$ cat config.mk
export PLATFORM = asap7
export DESIGN_NAME = rv32_multicycle_ctrl
export DESIGN_NICKNAME = d
export VERILOG_FILES = /design/src/rtl/rv32_multicycle_ctrl.sv
export SDC_FILE = /design/constraint.sdc
export NUM_CORES = 1
export LEC_CHECK = 0
export BUFFER_PORTS_ARGS = -buffer_cell BUFx2_ASAP7_75t_R
export CORE_MARGIN = 2
export CORE_UTILIZATION = 40
export CORNER = BC
export DETAILED_ROUTE_END_ITERATION = 10
export PLACE_DENSITY = 0.78
export REMOVE_ABC_BUFFERS = 1
export SKIP_CTS_REPAIR_TIMING = 1
export SYNTH_ARGS = -nofsm -noshare
export SYNTH_HDL_FRONTEND = slang
export SYNTH_SLANG_ARGS = --single-unit
export TNS_END_PERCENT = 10
$ cat constraint.sdc
# times in ps, capacitances in fF
create_clock -name clk -period 150 [get_ports clk]
set_input_delay 0 -clock clk [delete_from_list [all_inputs] [get_ports clk]]
set_output_delay 0 -clock clk [all_outputs]
set_load 5 [all_outputs]
$ cat src/rtl/rv32_multicycle_ctrl.sv
// rv32_multicycle_ctrl
//   Multi-cycle control FSM for the RV32 datapath. It sequences fetch, decode,
//   execute, memory and writeback for a small RV32I subset: lw, sw, R-type and
//   I-type ALU ops, beq and jal. It drives the 3-bit ALU opcode, every datapath
//   mux select and write strobe, and it is the initiator on the unified memory port.
//
// Ports
//   clk, rst_n            rising-edge clock, asynchronous active-low reset
//   instr[31:0]           instruction register contents, valid from DECODE on
//   zero                  ALU result == 0, used by beq
//   mem_ready             memory completes the outstanding request this cycle
//   mem_req, mem_write    memory request and store qualifier
//   adr_src               memory address select (0 PC, 1 ALUOut)
//   ir_write, pc_write    instruction register / PC load strobes
//   reg_write             register file write strobe
//   alu_src_a/b[1:0]      ALU operand selects
//   imm_src[1:0]          immediate format (I, S, B, J)
//   result_src[1:0]       result bus select (ALUOut, memory, ALU direct)
//   alu_control[2:0]      ALU operation
//   instr_done            one-cycle pulse when an instruction retires
//   illegal               sticky flag, set once an unsupported instruction is seen

module rv32_multicycle_ctrl (
  input  logic        clk,
  input  logic        rst_n,
  input  logic [31:0] instr,
  input  logic        zero,
  input  logic        mem_ready,
  output logic        mem_req,
  output logic        mem_write,
  output logic        adr_src,
  output logic        ir_write,
  output logic        pc_write,
  output logic        reg_write,
  output logic [1:0]  alu_src_a,
  output logic [1:0]  alu_src_b,
  output logic [1:0]  imm_src,
  output logic [1:0]  result_src,
  output logic [2:0]  alu_control,
  output logic        instr_done,
  output logic        illegal
);

  localparam logic [6:0] OP_LW   = 7'b0000011;
  localparam logic [6:0] OP_SW   = 7'b0100011;
  localparam logic [6:0] OP_R    = 7'b0110011;
  localparam logic [6:0] OP_I    = 7'b0010011;
  localparam logic [6:0] OP_BR   = 7'b1100011;
  localparam logic [6:0] OP_JAL  = 7'b1101111;

  localparam logic [2:0] ALU_ADD = 3'b000;
  localparam logic [2:0] ALU_SUB = 3'b001;
  localparam logic [2:0] ALU_AND = 3'b010;
  localparam logic [2:0] ALU_OR  = 3'b011;
  localparam logic [2:0] ALU_XOR = 3'b100;
  localparam logic [2:0] ALU_SLL = 3'b101;
  localparam logic [2:0] ALU_SRL = 3'b110;
  localparam logic [2:0] ALU_SLT = 3'b111;

  typedef enum logic [3:0] {
    S_FETCH,
    S_DECODE,
    S_MEMADR,
    S_MEMREAD,
    S_MEMWB,
    S_MEMWRITE,
    S_EXECR,
    S_EXECI,
    S_ALUWB,
    S_BEQ,
    S_JAL,
    S_TRAP
  } state_t;

  state_t state_q, state_d;
  logic   illegal_q;

  logic [6:0] opcode;
  logic [2:0] funct3;
  logic       f7b5;
  logic       unusedInstrBits;

  assign opcode = instr[6:0];
  assign funct3 = instr[14:12];
  assign f7b5   = instr[30];

  // Register numbers and the rest of the immediate only matter to the datapath.
  assign unusedInstrBits = ^{instr[31], instr[29:15], instr[11:7]};

  // Raw FSM outputs before the reset gate on the strobes.
  logic       memReqFsm, memWriteFsm, irWriteFsm, pcWriteFsm, regWriteFsm, doneFsm;
  logic       adrSrcFsm;
  logic [1:0] aluSrcAFsm, aluSrcBFsm, immSrcFsm, resultSrcFsm;
  logic [2:0] aluCtlFsm;

  // ALU op decode shared by R-type and I-type execute. The two only differ in
  // funct3=000: R-type uses funct7[5] to pick SUB, I-type is always ADD (that
  // bit is part of the immediate there). SRA/SRAI and SLTU are not supported.
  logic [2:0] rAluOp, iAluOp;
  logic       rBad, iBad;

  always_comb begin
    rAluOp = ALU_ADD;
    rBad   = 1'b0;
    unique case (funct3)
      3'b000: rAluOp = f7b5 ? ALU_SUB : ALU_ADD;
      3'b111: rAluOp = ALU_AND;
      3'b110: rAluOp = ALU_OR;
      3'b100: rAluOp = ALU_XOR;
      3'b001: rAluOp = ALU_SLL;
      3'b101: begin
        if (f7b5) rBad = 1'b1;
        else      rAluOp = ALU_SRL;
      end
      3'b010: rAluOp = ALU_SLT;
      3'b011: rBad = 1'b1;
      default: rBad = 1'b1;
    endcase
    iAluOp = (funct3 == 3'b000) ? ALU_ADD : rAluOp;
    iBad   = rBad;
  end

  // Immediate format follows the opcode; anything not S/B/J uses the I layout.
  logic [1:0] immFromOpcode;

  always_comb begin
    immFromOpcode = 2'b00;
    if (opcode == OP_SW)  immFromOpcode = 2'b01;
    if (opcode == OP_BR)  immFromOpcode = 2'b10;
    if (opcode == OP_JAL) immFromOpcode = 2'b11;
  end

  // State register plus the sticky illegal flag, which latches as soon as the
  // FSM commits to TRAP and only clears on reset.
  always_ff @(posedge clk or negedge rst_n) begin
    if (!rst_n) begin
      state_q   <= S_FETCH;
      illegal_q <= 1'b0;
    end else begin
      state_q   <= state_d;
      illegal_q <= illegal_q | (state_d == S_TRAP);
    end
  end

  // Next-state and Moore output decode. The only input-dependent strobes are
  // ir_write/pc_write in FETCH (mem_ready), instr_done in MEMWRITE (mem_ready)
  // and pc_write in BEQ (zero).
  always_comb begin
    state_d      = state_q;
    memReqFsm    = 1'b0;
    memWriteFsm  = 1'b0;
    irWriteFsm   = 1'b0;
    pcWriteFsm   = 1'b0;
    regWriteFsm  = 1'b0;
    doneFsm      = 1'b0;
    adrSrcFsm    = 1'b0;
    aluSrcAFsm   = 2'b00;
    aluSrcBFsm   = 2'b00;
    immSrcFsm    = 2'b00;
    resultSrcFsm = 2'b00;
    aluCtlFsm    = ALU_ADD;

    unique case (state_q)
      S_FETCH: begin
        memReqFsm    = 1'b1;
        aluSrcBFsm   = 2'b10;
        resultSrcFsm = 2'b10;
        irWriteFsm   = mem_ready;
        pcWriteFsm   = mem_ready;
        if (mem_ready) state_d = S_DECODE;
      end
      S_DECODE: begin
        aluSrcAFsm = 2'b01;
        aluSrcBFsm = 2'b01;
        immSrcFsm  = immFromOpcode;
        if (opcode == OP_LW || opcode == OP_SW)         state_d = S_MEMADR;
        else if (opcode == OP_R)                        state_d = S_EXECR;
        else if (opcode == OP_I)                        state_d = S_EXECI;
        else if (opcode == OP_BR && funct3 == 3'b000)   state_d = S_BEQ;
        else if (opcode == OP_JAL)                      state_d = S_JAL;
        else                                            state_d = S_TRAP;
      end
      S_MEMADR: begin
        aluSrcAFsm = 2'b10;
        aluSrcBFsm = 2'b01;
        immSrcFsm  = immFromOpcode;
        state_d    = (opcode == OP_SW) ? S_MEMWRITE : S_MEMREAD;
      end
      S_MEMREAD: begin
        memReqFsm = 1'b1;
        adrSrcFsm = 1'b1;
        if (mem_ready) state_d = S_MEMWB;
      end
      S_MEMWB: begin
        resultSrcFsm = 2'b01;
        regWriteFsm  = 1'b1;
        doneFsm      = 1'b1;
        state_d      = S_FETCH;
      end
      S_MEMWRITE: begin
        memReqFsm   = 1'b1;
        memWriteFsm = 1'b1;
        adrSrcFsm   = 1'b1;
        doneFsm     = mem_ready;
        if (mem_ready) state_d = S_FETCH;
      end
      S_EXECR: begin
        aluSrcAFsm = 2'b10;
        if (rBad) begin
          state_d = S_TRAP;
        end else begin
          aluCtlFsm = rAluOp;
          state_d   = S_ALUWB;
        end
      end
      S_EXECI: begin
        // rs1 is the first operand here as well; only operand B changes.
        aluSrcAFsm = 2'b10;
        aluSrcBFsm = 2'b01;
        if (iBad) begin
          state_d = S_TRAP;
        end else begin
          aluCtlFsm = iAluOp;
          state_d   = S_ALUWB;
        end
      end
      S_ALUWB: begin
        regWriteFsm = 1'b1;
        doneFsm     = 1'b1;
        state_d     = S_FETCH;
      end
      S_BEQ: begin
        aluSrcAFsm = 2'b10;
        aluCtlFsm  = ALU_SUB;
        pcWriteFsm = zero;
        doneFsm    = 1'b1;
        state_d    = S_FETCH;
      end
      S_JAL: begin
        // Target was computed into ALUOut during DECODE; ALU now forms oldPC+4
        // for the link write in ALUWB.
        aluSrcAFsm = 2'b01;
        aluSrcBFsm = 2'b10;
        pcWriteFsm = 1'b1;
        state_d    = S_ALUWB;
      end
      S_TRAP: begin
        state_d = S_TRAP;
      end
      default: begin
        state_d = S_FETCH;
      end
    endcase
  end

  // Strobes are gated with rst_n so that asserting reset kills any in-flight
  // write or memory request immediately, not at the next clock edge.
  assign mem_req     = memReqFsm   & rst_n;
  assign mem_write   = memWriteFsm & rst_n;
  assign ir_write    = irWriteFsm  & rst_n;
  assign pc_write    = pcWriteFsm  & rst_n;
  assign reg_write   = regWriteFsm & rst_n;
  assign instr_done  = doneFsm     & rst_n;
  assign adr_src     = adrSrcFsm;
  assign alu_src_a   = aluSrcAFsm;
  assign alu_src_b   = aluSrcBFsm;
  assign imm_src     = immSrcFsm;
  assign result_src  = resultSrcFsm;
  assign alu_control = aluCtlFsm;
  assign illegal     = illegal_q;

endmodule

$ cat asap7_excerpts/config.mk
# Excerpt of asap7/config.mk
# The design's config.mk overrides what is set with ?=.
export DONT_USE_CELLS          = *x1p*_ASAP7* *xp*_ASAP7*
export DONT_USE_CELLS          += SDF* ICG*
export IO_PLACER_H             ?= M4
export IO_PLACER_V             ?= M5
export PLACE_DENSITY ?= 0.60
export MIN_ROUTING_LAYER       ?= M2
export MIN_CLK_ROUTING_LAYER   ?= M4
export MAX_ROUTING_LAYER       ?= M7
$ cat asap7_excerpts/tech.lef
# Excerpt of asap7/lef/asap7_tech_1x_201209.lef
LAYER M2
  TYPE ROUTING ;
  DIRECTION HORIZONTAL ;
  WIDTH 0.018 ;
  PITCH 0.045 0.036 ;
END M2
LAYER M3
  TYPE ROUTING ;
  DIRECTION VERTICAL ;
  PITCH 0.036 ;
  WIDTH 0.018 ;
END M3
LAYER M4
  TYPE ROUTING ;
  DIRECTION HORIZONTAL ;
  PITCH 0.048 ;
  WIDTH 0.024 ;
END M4
LAYER M5
  TYPE ROUTING ;
  DIRECTION VERTICAL ;
  PITCH 0.048 ;
  WIDTH 0.024 ;
END M5
LAYER M6
  TYPE ROUTING ;
  DIRECTION HORIZONTAL ;
  PITCH 0.064 ;
  WIDTH 0.032 ;
END M6
LAYER M7
  TYPE ROUTING ;
  DIRECTION VERTICAL ;
  PITCH 0.064 ;
  WIDTH 0.032 ;
  TYPE ROUTING ;
  DIRECTION VERTICAL ;
END M7
# Excerpt of asap7/lef/asap7sc7p5t_28_R_1x_220121a.lef
SITE asap7sc7p5t
  CLASS CORE ;
  SIZE 0.054 BY 0.270 ;
END asap7sc7p5t
$ cat asap7_excerpts/setRC.tcl
# Excerpt of asap7/setRC.tcl
# Resistance in kohm and capacitance in fF, per um of wire. Final timing uses extracted values instead.
set_layer_rc -layer M2 -resistance 4.62311E-02 -capacitance 1.84542E-01
set_layer_rc -layer M3 -resistance 3.63251E-02 -capacitance 1.53955E-01
set_layer_rc -layer M4 -resistance 2.03083E-02 -capacitance 1.89434E-01
set_layer_rc -layer M5 -resistance 1.93005E-02 -capacitance 1.71593E-01
set_layer_rc -layer M6 -resistance 1.18619E-02 -capacitance 1.76146E-01
set_layer_rc -layer M7 -resistance 1.25311E-02 -capacitance 1.47030E-01
set_wire_rc -signal -resistance 3.23151E-02 -capacitance 1.73323E-01
set_wire_rc -clock -resistance 5.13971E-02 -capacitance 1.44549E-01
$ cat asap7_excerpts/cells.lib
/* An excerpt, not the whole library; the values are those that the flow read. Cells: for some kinds
   of gate, the type with the most total area after synthesis of run 1. Some cells of the worst
   setup path after synthesis of run 1 are included. Delay tables are given for some arcs of that
   path. Where several tables fit an arc's edges, the slowest sets its delay; tables that set no
   delay on this path are left out. Units and nominal conditions, the same in each file, are given
   once. Everything else is left out. */
/* asap7/lib/NLDM/asap7sc7p5t_AO_RVT_FF_nldm_211120.lib.gz */
library (asap7sc7p5t_AO_RVT_FF_nldm_211120) {
  delay_model : table_lookup;
  capacitive_load_unit (1,ff);
  leakage_power_unit : "1pW";
  time_unit : "1ps";
  voltage_unit : "1V";
  nom_temperature : 0;
  nom_voltage : 0.77;
  operating_conditions (PVT_0P77V_0C) {
    process : 1;
    temperature : 0;
    voltage : 0.77;
  }
  lu_table_template (delay_template_7x7_x1) {
    variable_1 : input_net_transition;
    variable_2 : total_output_net_capacitance;
  }
  cell (AO21x1_ASAP7_75t_R) {
    area : 0.08748;
    leakage_power () {
      value : 82.0151;
    }
    pin (Y) {
      direction : output;
      function : "(A1 * A2) + (B)";
      max_capacitance : 46.08;
    }
    pin (A1) {
      direction : input;
      capacitance : 0.620008;
      rise_capacitance : 0.620008;
      fall_capacitance : 0.611597;
    }
    pin (A2) {
      direction : input;
      capacitance : 0.634173;
      rise_capacitance : 0.634173;
      fall_capacitance : 0.634001;
    }
    pin (B) {
      direction : input;
      capacitance : 0.634463;
      rise_capacitance : 0.626818;
      fall_capacitance : 0.634463;
    }
  }
  cell (AO221x1_ASAP7_75t_R) {
    area : 0.1458;
    pin (Y) {
      direction : output;
      function : "(A1 * A2) + (B1 * B2) + (C)";
      max_capacitance : 46.08;
      timing () {
        related_pin : "C";
        timing_sense : positive_unate;
        timing_type : combinational;
        when : "(A1 * !A2 * B1 * !B2)";
        cell_fall (delay_template_7x7_x1) {
          index_1 ("5, 10, 20, 40, 80, 160, 320");
          index_2 ("0.72, 1.44, 2.88, 5.76, 11.52, 23.04, 46.08");
          values ( \
            "20.9785, 23.5442, 27.8095, 35.2134, 48.896, 75.6456, 128.899", \
            "22.1031, 24.6781, 28.9409, 36.3468, 50.0355, 76.7738, 130.036", \
            "24.3661, 26.9338, 31.2034, 38.6154, 52.3054, 79.046, 132.306", \
            "28.2095, 30.8302, 35.1951, 42.6487, 56.3436, 83.0767, 136.345", \
            "34.0068, 36.7538, 41.2167, 48.8218, 62.7163, 89.6263, 142.861", \
            "42.6049, 45.5528, 50.1804, 57.9306, 71.8951, 98.8605, 152.445", \
            "55.3827, 58.6774, 63.7571, 71.9128, 86.1203, 113.055, 166.373" \
          );
        }
      }
    }
    pin (A1) {
      direction : input;
      capacitance : 0.524398;
      rise_capacitance : 0.51688;
      fall_capacitance : 0.524398;
    }
    pin (A2) {
      direction : input;
      capacitance : 0.490212;
      rise_capacitance : 0.487368;
      fall_capacitance : 0.490212;
    }
    pin (B1) {
      direction : input;
      capacitance : 0.570435;
      rise_capacitance : 0.570421;
      fall_capacitance : 0.570435;
    }
    pin (B2) {
      direction : input;
      capacitance : 0.537586;
      rise_capacitance : 0.537586;
      fall_capacitance : 0.532511;
    }
    pin (C) {
      direction : input;
      capacitance : 0.534412;
      rise_capacitance : 0.526688;
      fall_capacitance : 0.534412;
    }
  }
}
/* asap7/lib/NLDM/asap7sc7p5t_INVBUF_RVT_FF_nldm_220122.lib.gz */
library (asap7sc7p5t_INVBUF_RVT_FF_nldm_211120) {
  cell (INVx1_ASAP7_75t_R) {
    area : 0.04374;
    leakage_power () {
      value : 32.6162;
    }
    pin (Y) {
      direction : output;
      function : "!A";
      max_capacitance : 46.08;
    }
    pin (A) {
      direction : input;
      capacitance : 0.683716;
      rise_capacitance : 0.683678;
      fall_capacitance : 0.683716;
    }
  }
}
/* asap7/lib/NLDM/asap7sc7p5t_SIMPLE_RVT_FF_nldm_211120.lib.gz */
library (asap7sc7p5t_SIMPLE_RVT_FF_nldm_250407) {
  lu_table_template (delay_template_7x7) {
    variable_1 : input_net_transition;
    variable_2 : total_output_net_capacitance;
  }
  cell (AND3x1_ASAP7_75t_R) {
    area : 0.08748;
    cell_leakage_power : 64.4823;
    leakage_power () {
      value : 64.4823;
    }
    pin (Y) {
      direction : output;
      function : "(A * B * C)";
      max_capacitance : 46.08;
    }
    pin (A) {
      direction : input;
      capacitance : 0.653322;
      rise_capacitance : 0.652422;
      fall_capacitance : 0.653322;
    }
    pin (B) {
      direction : input;
      capacitance : 0.612447;
      rise_capacitance : 0.612447;
      fall_capacitance : 0.601276;
    }
    pin (C) {
      direction : input;
      capacitance : 0.645417;
      rise_capacitance : 0.645417;
      fall_capacitance : 0.633478;
    }
  }
  cell (NAND2x1_ASAP7_75t_R) {
    area : 0.08748;
    cell_leakage_power : 73.0228;
    leakage_power () {
      value : 73.0228;
    }
    pin (Y) {
      direction : output;
      function : "(!A) + (!B)";
      max_capacitance : 46.08;
    }
    pin (A) {
      direction : input;
      capacitance : 1.07898;
      rise_capacitance : 1.07898;
      fall_capacitance : 1.04531;
    }
    pin (B) {
      direction : input;
      capacitance : 1.08055;
      rise_capacitance : 1.07894;
      fall_capacitance : 1.08055;
    }
  }
  cell (NAND2x2_ASAP7_75t_R) {
    area : 0.1458;
    pin (Y) {
      direction : output;
      function : "(!A) + (!B)";
      max_capacitance : 92.16;
      timing () {
        related_pin : "A";
        timing_sense : negative_unate;
        timing_type : combinational;
        cell_fall (delay_template_7x7) {
          index_1 ("5, 10, 20, 40, 80, 160, 320");
          index_2 ("1.44, 2.88, 5.76, 11.52, 23.04, 46.08, 92.16");
          values ( \
            "5.64315, 7.15703, 10.1113, 15.9659, 27.6464, 50.9501, 97.5674", \
            "6.47203, 8.15721, 11.1602, 17.0432, 28.7303, 52.0622, 98.6618", \
            "7.55502, 9.50071, 12.9205, 19.0294, 30.757, 54.0853, 100.771", \
            "8.84472, 11.3247, 15.4334, 22.4071, 34.7201, 58.1157, 104.785", \
            "9.82737, 13.1816, 18.6241, 27.1977, 41.3642, 66.0782, 112.858", \
            "9.48937, 14.1898, 21.6248, 33.0977, 50.7967, 79.3096, 128.75", \
            "6.15772, 12.6646, 22.8923, 38.6075, 62.0056, 97.6461, 154.945" \
          );
        }
      }
    }
    pin (A) {
      direction : input;
      capacitance : 2.09909;
      rise_capacitance : 2.09909;
      fall_capacitance : 2.03619;
    }
    pin (B) {
      direction : input;
      capacitance : 2.22176;
      rise_capacitance : 2.21795;
      fall_capacitance : 2.22176;
    }
  }
}
/* asap7/lib/NLDM/asap7sc7p5t_SEQ_RVT_FF_nldm_220123.lib */
library (asap7sc7p5t_SEQ_RVT_FF_nldm_220123) {
  lu_table_template (delay_template_7x7) {
    variable_1 : input_net_transition;
    variable_2 : total_output_net_capacitance;
  }
  cell (DFFASRHQNx1_ASAP7_75t_R) {
    area : 0.37908;
    leakage_power () {
      value : 190.671;
    }
    pin (QN) {
      direction : output;
      function : "IQN";
      max_capacitance : 46.08;
      timing () {
        related_pin : "CLK";
        timing_sense : non_unate;
        timing_type : rising_edge;
        cell_rise (delay_template_7x7) {
          index_1 ("5, 10, 20, 40, 80, 160, 320");
          index_2 ("0.72, 1.44, 2.88, 5.76, 11.52, 23.04, 46.08");
          values ( \
            "36.9439, 40.4758, 46.3054, 55.9834, 72.4464, 103.23, 163.707", \
            "38.459, 42.001, 47.8334, 57.5094, 74.0094, 104.727, 165.441", \
            "41.1668, 44.7092, 50.5411, 60.2201, 76.7139, 107.432, 168.159", \
            "45.1073, 48.6359, 54.4694, 64.1477, 80.6348, 111.372, 172.001", \
            "50.24, 53.786, 59.6159, 69.2883, 85.7843, 116.456, 177.253", \
            "56.9003, 60.432, 66.263, 75.9417, 92.3965, 123.158, 183.723", \
            "64.9872, 68.507, 74.3301, 83.9773, 100.474, 131.281, 191.669" \
          );
        }
      }
    }
    pin (CLK) {
      direction : input;
      capacitance : 0.503152;
      rise_capacitance : 0.503152;
      fall_capacitance : 0.502958;
    }
    pin (D) {
      direction : input;
      capacitance : 0.623429;
      rise_capacitance : 0.623429;
      fall_capacitance : 0.620511;
    }
    pin (RESETN) {
      direction : input;
      capacitance : 0.802909;
      rise_capacitance : 0.802909;
      fall_capacitance : 0.800303;
    }
    pin (SETN) {
      direction : input;
      capacitance : 1.16446;
      rise_capacitance : 1.16211;
      fall_capacitance : 1.16446;
    }
    ff (IQN,IQNN) {
      clear : "!SETN";
      clocked_on : "CLK";
      next_state : "!D";
      preset : "!RESETN";
    }
  }
}
== Word-level counts from Yosys, hierarchy flattened ==
Cells that the tools add are included.
Operators by class
  equality and inequality tests: 25
  muxes and demuxes: 34
  bitwise gates (word level): 7
  reductions and logical operators: 14
Operators with widths (count)
  $pmux 4 s8: 1
  $mux 4: 6
  $pmux 3 s7: 1
  $eq 4x4->1 const B: 5
  $eq 4x3->1 const B: 4
  $mux 3: 5
  $eq 7x6->1 const B: 2
  $eq 7x7->1 const B: 2
  $eq 3x3->1 const B: 4
  $pmux 2 s2: 3
  $reduce_or 2->1: 6
  $mux 2: 5
  $mux 1: 9
  $pmux 3 s3: 1
  $reduce_or 3->1: 3
  $eq 4x2->1 const B: 2
  $eq 7x2->1 const B: 1
  $eq 7x5->1 const B: 1
  $and 1x1->1: 6
  $eq 3x2->1 const B: 2
  $eq 4x1->1 const B: 1
  $logic_not 4->1: 1
  $pmux 1 s2: 2
  $reduce_or 4->1: 1
  6 further kinds: 6
Storage, ports and cells
  flip-flop bits (word level): 5
  bits of input ports: 36
  output and inout bits: 19
  logic and storage cells: 82

== Logic depth before layout (Yosys ltp) ==
Gate-level depths: netlist of run 1.
  depth in word-level cells: 9
  gate-level depth with buffers: 6
  mapped depth without buffers: 5

== Least setup slack after synthesis of run 1 ==
No wires, ideal clock.
  kind: register to register
  start: reg state_q[2]
  end: reg illegal_q, in the netlist illegal
  library setup time: 14.7 ps
  data arrival time: 157.5 ps
  data required time: 135.3 ps
  setup slack: -22.2 ps
  cell stages (with the launch flop): 7
  period minus slack after synthesis: 172.2 ps
  path through: DFFASRHQNx1 > BUFx6f > NAND2x2 > OR3x2 > AO221x1 > AOI221x1 > AO211x2
Between the ends
  cells in the longest elaborated chain, start to end: 5
RTL lines
  start, declared: RTL line 75  | state_t state_q, state_d;
  start signal, assigned: RTL line 140  | state_q <= state_d;
  $eq 4x3->1: RTL line 163  | unique case (state_q)
  $reduce_or 2->1 (no source line)
  $pmux 4 s8 *: RTL line 163
  $eq 4x4->1 *: RTL line 141  | illegal_q <= illegal_q | (state_d == S_TRAP);
  $or 1x1->1 *: RTL line 141
  end signal, assigned: RTL line 141
  end, declared: RTL line 76  | logic illegal_q;
Mark *: on every way between the ends. The rest lies on a longest branch, timed or not.

== Final worst setup path of run 1 ==
  start: reg state_q[1]
  end: reg illegal_q, in the netlist illegal
Same word-level chain as after synthesis.

== The excerpt's cells in the synthesized netlist of run 1 ==
Cells by type
  DFFASRHQNx1: count 5, area of all instances 1.895 um^2
  AO21x1: count 16, area of all instances 1.400 um^2
  AND3x1: count 15, area of all instances 1.312 um^2
  NAND2x1: count 8, area of all instances 0.700 um^2
  INVx1: count 13, area of all instances 0.569 um^2
  AO221x1: count 2, area of all instances 0.292 um^2
  NAND2x2: count 1, area of all instances 0.146 um^2
  types not in the excerpt (23): count 46, area of all instances 4.855 um^2
  all cells: count 106, area of all instances 11.168 um^2

== Cell delays on the worst setup path before layout of run 1 ==
No wires, ideal clock.
Start of the path
  kind: register to register
  launch clock arrival: 0.0 ps
Arcs
  DFFASRHQNx1: timing arc CLK to QN, transitions rise to rise, slew at the input 0.0 ps, fanout 2, load 2.02 fF, arc delay 41.3 ps, arrival at the output 41.3 ps
  BUFx6f: timing arc A to Y, transitions rise to rise, slew at the input 22.0 ps, fanout 10, load 8.26 fF, arc delay 18.6 ps, arrival at the output 59.9 ps
  NAND2x2: timing arc A to Y, transitions rise to fall, slew at the input 12.0 ps, fanout 2, load 1.73 fF, arc delay 7.0 ps, arrival at the output 67.0 ps
  OR3x2: timing arc C to Y, transitions fall to fall, slew at the input 12.4 ps, fanout 5, load 3.93 fF, arc delay 30.4 ps, arrival at the output 97.3 ps
  AO221x1: timing arc C to Y, transitions fall to fall, slew at the input 16.6 ps, fanout 2, load 2.02 fF, arc delay 27.9 ps, arrival at the output 125.2 ps
  AOI221x1: timing arc B2 to Y, transitions fall to rise, slew at the input 15.1 ps, fanout 1, load 0.89 fF, arc delay 12.9 ps, arrival at the output 138.1 ps
  AO211x2: timing arc B to Y, transitions rise to rise, slew at the input 16.7 ps, fanout 1, load 0.62 fF, arc delay 19.4 ps, arrival at the output 157.5 ps
At the end point
  data arrival time: 157.5 ps
  data required time: 135.3 ps
  setup slack: -22.2 ps

==> results of run 1 <==
## sequential cells by signal (all words and copies together) (netlist names)
signal,flops
state_q,4
illegal,1
## worst paths after layout
check                           startpoint    endpoint  slack, ps
worst max-delay path            state_q[1]     illegal        -41
worst min-delay path              instr[5]  state_q[2]          9
worst max register to register  state_q[1]     illegal        -41
worst min register to register     illegal     illegal         47
max in group asynchronous            rst_n  state_q[3]        124
min in group asynchronous            rst_n  state_q[1]         11
## cell families (layout without fill, tap and decap cells)
family / Yosys count / count (layout) / share of synthesized area
simple gates: 49 / 49 / 0.407
compound gates: 30 / 30 / 0.295
buf+inv: 19 / 78 / 0.0953
flops: 5 / 5 / 0.170
xor+xnor: 2 / 2 / 0.0287
other cells: 1 / 5 / 0.00392
## layout make-up
class                           count  area, um2
Clock buffer                        4      0.292
Fill cell                         157       7.45
Inverter                           15      0.729
Multi-Input combinational cell     81       8.34
Sequential cell                     5       1.90
Tap cell                           36       1.05
Tie cell                            5      0.219
Timing Repair Buffer               59       5.22
## report_power, final
group / leakage [nW] / internal [mW] / switching, mW
Sequential: 0.577 / 0.0728 / 0.0262
Combinational: 11.1 / 0.444 / 0.416
Clock: 0.174 / 0.0349 / 0.0206
## critical path: cells and delay by family (launching register included)
| family | cells | cell delay, ps |
|---|---|---|
| AO/OA/AOI/OAI | 2 | 32 |
| buffers and inverters | 2 | 42 |
| flip-flops | 1 | 56 |
| AND/OR/NAND/NOR | 2 | 44 |
## layer usage
metal	global-route usage	up-vias
M5	0.00424	0
M4	0.0284	12
M3	0.0941	70
M6	0	0
M1	-	497
M7	0	-
M2	0.0870	619
## layout by cell type (no fill, tap or decap), drive strengths merged, types with 2 or more instances in the layout
master / instances
AND2: 7
AND3: 15
AND4: 3
AND5: 2
AO21: 16
AO221: 2
AO32: 2
BUF: 63
DFFASRHQN: 5
INV: 15
NAND2: 9
NOR2: 4
OA21: 2
OA211: 4
OR2: 4
OR3: 3
TIEHI: 5
==> reports/qor.csv, run 1 <==
stage,metric,value,unit
die,Die X,9.28,um
placed_design,post-detailed-placement half-perimeter wirelength,274,um
grt,GRT Resource Usage Total,0.0444,
sta,final count of negative-setup-slack endpoints,21,
sta,final worst-path setup slack,-40.8,ps
synthesis,synthesized cell area,11.2,um2
cells_and_area,fraction of the core area covered by cells at the end of the flow,0.704,
worst_setup_path,cells on worst reg2reg path,6,
worst_setup_path,largest driver fanout on the critical path,7,
sta,total negative slack,-536,ps
worst_setup_path,Critical Path Sink Type,register,
die,number of placement rows,18,
worst_setup_path,critical path required time,162,ps
cells_and_area,Final nets,206,
placed_design,IO Port Bufs,33,
synthesis,count of distinct cell types in the synthesized netlist,30,
worst_setup_path,crit path cell chain,BUFx3 > OR3x1 > BUFx3 > OR2x2 > AOI221x1 > AO211x2,
pwr,power consumption,1.01,mW
sta,final worst-path cycle share,1.27,
sta,final clock skew,1.29,ps
cells_and_area,number of diodes,0,
cells_and_area,relative area change from synthesis to final layout,58.9,%
sta,hold violation total from the final report,0,
grt,via count of the first global-routing pass,1146,
synthesis,"Top FF cell, synth",DFFASRHQNx1,
synthesis,mean cell area of the mapped netlist,0.105,um2
worst_hold_path,Tightest Hold Check Type,in2reg,
synthesis,biggest area consumer among synthesized cells,DFFASRHQNx1,
sta,worst hold slack,9.16,ps
clocking,maximum number of buffers from clock root to sink,2,
sta,maximum operating frequency,5240,MHz
worst_hold_path,cell depth of the worst min-delay path,3,
synthesis,most common library cells after synthesis,"AO21x1 (16), AND3x1 (15), INVx1 (13)",
outcome,violated checks,setup timing,
placed_design,global placer's final weighted congestion,0.518,
synthesis,most used standard cell by instance count after synthesis,AO21x1,
drt,via density per instance,5.84,
drt,number of nets still failing antenna checks after routing,0,
clocking,number of H-tree levels,1,
grt,wire length of the first global-routing pass,522,um
worst_setup_path,worst-path cell with the longest stage delay,DFFASRHQNx1,
synthesis,flip-flop and latch count after synthesis,5,
worst_setup_path,data arrival time of the critical path,203,ps
worst_setup_path,cell occurring most often along the worst timing path,BUFx3,
drt,DRC viols,0,
drt,total number of vias,1198,
drt,TritonRoute pass-1 iters,4,
sta,setup repair after global routing missed its margin,yes,
outcome,status,finished with violations,
drt,wire length reported by the detailed router,319,um
drt,routed length on M2,117,um
synthesis,Syn. warnings,1,
synthesis,area share of the largest cell type after synthesis,0.170,
cells_and_area,final non-filler cell total,205,
die,count of boundary I/O pins,55,
run,number of maximum-capacitance violations,0,
worst_setup_path,Crit Path Class,reg2reg,
clocking,total clock buffers created by CTS,3,
drt,DR top layer,M5,
drt,M4 layer wire length in the routed design,40,um
grt,pin count of the biggest net entering global routing,12,
clocking,clock root buffer,BUFx2,
synthesis,"Async S/R FF share, synth",1.00,
drt,routed wire length on M3,158,um
die,y dimension of the die,9.28,um
drt,WL/cell,1.56,um
synthesis,"Seq/Total Area, Yosys",0.170,
placed_design,# placed instances,193,
placed_design,"worst slack, placed",-22.3,ps
sta,slew at the pin with the worst max-slew slack,42.7,ps
clocking,worst-skew pair later-pin latency,26,ps
cells_and_area,fraction of layout cells with a size suffix above 1,0.550,
pwr,Static Leak,11.9,nW
pwr,worst supply voltage drop on vdd,0.0230,V
synthesis,cells after synthesis,106,
placed_design,DP Area,16.1,um2
cells_and_area,cell area after layout,17.7,um2
sta,shortest period the worst path allows,191,ps
worst_setup_path,largest incremental delay on the critical path,56,ps
clocking,clock sink count,5,
clocking,TritonCTS clock tree,built,
die,Total Die Area,86.2,um2
die,starting utilization of the core area,0.443,
sta,relative slew slack,0.867,
die,area of the core region,25.2,um2
sta,number of pins with negative max-slew slack in the final report,0,
clocking,clock slew seen by the registers of the worst setup and hold paths,9,ps
grt,total congestion overflow after global routing,0,
drt,Detailed Route Iter0 Violations,34,
worst_setup_path,Critical Path Source Type,register,
synthesis,cells taking the most area after synthesis,"DFFASRHQNx1 (17%), AO21x1 (13%), AND3x1 (12%)",
pwr,power per cell area,57200,mW/mm2
Power figures use the tool's default switching activity.
==> run 2: changes to the inputs <==
- CELL_PAD_IN_SITES_DETAIL_PLACEMENT: unset -> 1
- CELL_PAD_IN_SITES_GLOBAL_PLACEMENT: unset -> 1
- CORE_UTILIZATION: 40 -> 28
- PLACE_DENSITY: 0.78 -> unset
- PLACE_DENSITY_LB_ADDON: unset -> 0.1
==> reports/qor.csv, run 2 (synthesis results as in run 1) <==
stage,metric,value,unit
outcome,status,finished with violations,
outcome,violated checks,setup timing,
grt,wire length of the first global-routing pass,562,um
drt,WL/cell,1.63,um
sta,relative slew slack,0.884,
worst_setup_path,largest incremental delay on the critical path,48,ps
die,area of the core region,36.9,um2
cells_and_area,sequential cell area,1.90,um2
cells_and_area,fraction of the core area covered by cells at the end of the flow,0.475,
cells_and_area,"leading cell types in the layout, fill and taps excluded","BUFx2 (36), BUFx3 (24), AO21x1 (16)",
cells_and_area,register with the most flip-flops,state_q,
sta,number of pins with negative max-slew slack in the final report,0,
worst_hold_path,Tightest Hold Check Type,in2reg,
cells_and_area,number of diodes,0,
die,Die X,10.3,um
grt,grt M4 use,0.0279,
drt,DRC viols,0,
run,number of maximum-capacitance violations,0,
grt,total congestion overflow after global routing,0,
worst_setup_path,largest driver fanout on the critical path,5,
sta,final count of negative-setup-slack endpoints,21,
grt,M2 track demand over resource,0.0744,
sta,final worst-path setup slack,-36.7,ps
grt,M3 GRT Util,0.0746,
sta,hold violation total from the final report,0,
grt,GR peak layer,M3,
cells_and_area,fraction of layout cells with a size suffix above 1,0.527,
die,starting utilization of the core area,0.303,
sta,maximum operating frequency,5360,MHz
clocking,worst-skew pair later-pin latency,26,ps
worst_setup_path,critical path required time,150,ps
clocking,total clock buffers created by CTS,3,
worst_setup_path,worst-path cell with the longest stage delay,DFFASRHQNx1,
die,number of placement rows,22,
sta,slew at the pin with the worst max-slew slack,37.0,ps
sta,final worst-path cycle share,1.24,
placed_design,"worst slack, placed",-23.3,ps
placed_design,post-detailed-placement half-perimeter wirelength,302,um
clocking,TritonCTS clock tree,built,
grt,via count of the first global-routing pass,1182,
placed_design,global placer's final weighted congestion,0.502,
drt,total number of vias,1199,
grt,GRT Resource Usage Total,0.0392,
cells_and_area,number of filler cells placed in the layout,306,
drt,Detailed Route Iter0 Violations,7,
clocking,clock root buffer,BUFx2,
worst_setup_path,kind of cell adding the most delay to the critical path,simple AND/OR/NAND/NOR gates,
worst_setup_path,data arrival time of the critical path,187,ps
drt,number of nets still failing antenna checks after routing,0,
sta,setup repair after global routing missed its margin,yes,
cells_and_area,relative area change from synthesis to final layout,57.1,%
grt,pin count of the biggest net entering global routing,12,
cells_and_area,most frequent standard cell in the layout excluding fill and tap cells,BUFx2,
clocking,maximum number of buffers from clock root to sink,2,
clocking,clock sink count,5,
die,count of boundary I/O pins,55,
worst_setup_path,count of buffer and inverter cells on the critical path,2,
die,y dimension of the die,10.3,um
sta,shortest period the worst path allows,187,ps
die,Total Die Area,106,um2
sta,final clock skew,1.03,ps
drt,TritonRoute pass-1 iters,2,
clocking,clock slew seen by the registers of the worst setup and hold paths,9,ps
worst_setup_path,Critical Path Sink Type,output pin,
clocking,number of H-tree levels,1,
placed_design,IO Port Bufs,33,
worst_setup_path,Critical Path Source Type,register,
cells_and_area,area of the multi-input gates,8.28,um2
cells_and_area,Largest register FFs,4,
cells_and_area,Final nets,206,
drt,via density per instance,5.63,
pwr,power per cell area,54800,mW/mm2
drt,wire length reported by the detailed router,347,um
pwr,Static Leak,11.2,nW
pwr,worst supply voltage drop on vdd,0.00945,V
worst_setup_path,crit path cell chain,BUFx3 > NAND2x2 > OR3x2 > NAND2x1 > OA211x2 > BUFx2,
worst_setup_path,Crit Path Class,reg2out,
run 2: area by class of cell:
class / instances / share of cell area
sequential: 5 / 0.108
timing repair buffer: 59 / 0.278
clock buffer: 4 / 0.0166
tie: 5 / 0.0125
tap: 44 / 0.0732
multi-input combinational: 81 / 0.472
inverter: 15 / 0.0399
run 2: power by group:
group | internal, mW | total (mW) | switching [mW]
combinational | 0.409 | 0.815 | 0.406
sequential | 0.0728 | 0.0917 | 0.0189
clock | 0.0349 | 0.0550 | 0.0201
run 2: final timing paths:
path	startpoint	to	slack, ps	depth (start not counted)
worst max-delay path	state_q[1]	imm_src[1]	-37	6
worst min-delay path	instr[5]	state_q[2]	10	3
worst max register to register	state_q[1]	illegal	-28	6
worst min register to register	illegal	illegal	47	2
max in group asynchronous	rst_n	state_q[0]	125	4
min in group asynchronous	rst_n	illegal	11	4
run 2: through the flow:
step	setup TNS, ps	hold WS (ps)	cell area (um2)	instances	total power [mW]
floorplan	-282	-16.9	11.0	106	0.597
global placement	-119	5.46	16.5	203	0.866
detailed placement	-144	5.48	16.5	203	0.872
CTS	-604	-27.0	16.8	207	0.930
global route	-644	10.2	17.5	213	1.00
finish	-515	10.4	17.5	213	0.962
run 2: worst reg2reg max path: cells and delay by family (launching register included):
| family | cells | stage delay (ps) |
|---|---|---|
| buffers and inverters | 1 | 19 |
| AOI/OAI and AO/OA | 3 | 62 |
| DFF | 1 | 48 |
| and+or+nand+nor | 2 | 36 |
run 2: routing by layer:
| layer | up-vias | wire (um) |
|---|---|---|
| M7 | - | 0 |
| M6 | 0 | 0 |
| M5 | 0 | 11 |
| M4 | 11 | 41 |
| M3 | 43 | 161 |
| M2 | 648 | 132 |
| M1 | 497 | - |
==> run 3: changes to the inputs <==
--- a/config.mk
+++ b/config.mk
@@ -11,3 +11,3 @@
 export CORE_MARGIN = 2
-export CORE_UTILIZATION = 28
+export CORE_UTILIZATION = 31
 export CORNER = BC
==> constraint.sdc (replaced) <==
# times in ps, capacitances in fF
create_clock -name clk -period 180 [get_ports clk]
set_input_delay 18 -clock clk [delete_from_list [all_inputs] [get_ports clk]]
set_output_delay 18 -clock clk [all_outputs]
set_load 5 [all_outputs]
==> reports/qor.csv, run 3 (synthesis results as in run 1) <==
stage,metric,value,unit
pwr,combinational power share,0.837,
drt,wire length reported by the detailed router,328,um
clocking,clock slew seen by the registers of the worst setup and hold paths,9,ps
grt,wire length of the first global-routing pass,526,um
cells_and_area,area of the multi-input gates,8.22,um2
grt,total congestion overflow after global routing,0,
cells_and_area,most frequent standard cell in the layout excluding fill and tap cells,BUFx2,
clocking,TritonCTS clock tree,built,
drt,total number of vias,1131,
run,number of maximum-capacitance violations,0,
clocking,maximum number of buffers from clock root to sink,2,
pwr,Static Leak,10.5,nW
pwr,internal power contribution,383,uW
die,number of placement rows,21,
drt,routed wire length on M3,147,um
die,count of boundary I/O pins,55,
cells_and_area,number of filler cells placed in the layout,285,
grt,GRT Resource Usage Total,0.0400,
die,area of the core region,33.7,um2
cells_and_area,Largest register FFs,4,
cells_and_area,number of diodes,0,
pwr,switching power,358,uW
cells_and_area,register with the most flip-flops,state_q,
drt,via density per instance,5.63,
clocking,number of H-tree levels,1,
pwr,proportion of total power due to net switching,0.483,
sta,number of pins with negative max-slew slack in the final report,0,
grt,via count of the first global-routing pass,1122,
clocking,clock root buffer,BUFx2,
worst_setup_path,launching point of the worst reg2reg path,state_q[1],
sta,hold violation total from the final report,0,
sta,slew at the pin with the worst max-slew slack,42.0,ps
cells_and_area,"leading cell types in the layout, fill and taps excluded","BUFx2 (36), AO21x1 (16), AND3x1 (15)",
cells_and_area,final non-filler cell total,201,
outcome,violated checks,setup timing,
placed_design,global placer's final weighted congestion,0.500,
drt,Detailed Route Iter0 Violations,32,
pwr,sequential group share of total power,0.102,
sta,final clock skew,1.15,ps
sta,shortest period the worst path allows,199,ps
drt,TritonRoute pass-1 iters,2,
pwr,power per cell area,44700,mW/mm2
cells_and_area,Final nets,196,
pwr,fraction of power consumed by the clock network,0.062,
die,starting utilization of the core area,0.332,
worst_setup_path,Critical Path Sink Type,output pin,
sta,maximum operating frequency,5030,MHz
outcome,status,finished with violations,
drt,M4 layer wire length in the routed design,39,um
cells_and_area,fraction of layout cells with a size suffix above 1,0.503,
sta,final worst-path cycle share,1.10,
sta,final worst-path setup slack,-18.8,ps
drt,routed length on M2,125,um
cells_and_area,sequential cell area,1.90,um2
die,Die X,10.0,um
drt,number of nets still failing antenna checks after routing,0,
die,Total Die Area,100,um2
cells_and_area,relative area change from synthesis to final layout,48.3,%
placed_design,IO Port Bufs,33,
placed_design,post-detailed-placement half-perimeter wirelength,279,um
placed_design,"worst slack, placed",1.52,ps
sta,final count of negative-setup-slack endpoints,16,
placed_design,# placed instances,188,
pwr,worst supply voltage drop on vdd,0.00724,V
sta,relative slew slack,0.869,
worst_setup_path,largest driver fanout on the critical path,4,
placed_design,DP Area,15.3,um2
worst_setup_path,Critical Path Source Type,register,
clocking,clock sink count,5,
worst_setup_path,crit path launch,state_q[1],
worst_setup_path,Crit Path Class,reg2out,
clocking,worst-skew pair later-pin latency,26,ps
drt,WL/cell,1.63,um
grt,pin count of the biggest net entering global routing,12,
drt,DRC viols,0,
worst_hold_path,Tightest Hold Check Type,in2async,
sta,setup repair after global routing missed its margin,yes,
sta,total negative slack,-208,ps
worst_setup_path,data arrival time of the critical path,181,ps
worst_setup_path,critical path required time,162,ps
cells_and_area,fraction of the core area covered by cells at the end of the flow,0.492,
clocking,total clock buffers created by CTS,3,
cells_and_area,cell area after layout,16.6,um2
die,y dimension of the die,10.0,um
-- run 3: layout make-up --
type | count | share of cell area
Inverter | 15 | 0.0431
Tie cell | 5 | 0.0132
Timing Repair Buffer | 49 | 0.241
Tap cell | 42 | 0.0739
Sequential cell | 5 | 0.114
Multi-Input combinational cell | 81 | 0.496
Clock buffer | 4 | 0.0176
-- run 3: power by group through the flow --
stage                     Clock, mW  Sequential (mW)  Combinational, mW
after floorplan                   0            0.110              0.387
after global placement            0           0.0872              0.554
after detailed placement          0           0.0877              0.557
after CTS                    0.0470           0.0869              0.559
after global routing         0.0497           0.0767              0.648
final                        0.0456           0.0754              0.619
-- run 3: metrics by stage --
stage | total power, mW | hold WS [ps]
2_1_floorplan | 0.497 | 1.10
3_3_place_gp | 0.641 | 23.4
3_5_place_dp | 0.645 | 23.4
4_1_cts | 0.693 | -9.83
5_1_grt | 0.774 | 1.08
6_report | 0.740 | 2.22
-- run 3: path summary, 6_finish.rpt --
kind                                   end  slack [ps]  cells past startpoint
min in group clk                state_q[2]          28                      3
worst max register to register     illegal         -13                      7
worst min-delay path            state_q[2]           2                      2
worst min register to register     illegal          46                      2
worst max-delay path            imm_src[1]         -19                      6
max in group asynchronous          illegal         166                      2
-- run 3: worst max-delay path, cell delays in order, from the launching register on --
cell	delay [ps]
DFFASRHQNx1	48
BUFx3	18
NAND2x2	7
OR3x2	30
NAND2x1	14
OA211x2	22
BUFx6f	14
-- run 3: routing by layer --
layer	vias up	track usage	share of wire
M7	-	0	0
M2	580	0.0767	0.38
M3	60	0.0749	0.45
M4	14	0.0269	0.12
M6	0	0	0
M5	0	0.0180	0.046
M1	477	-	-
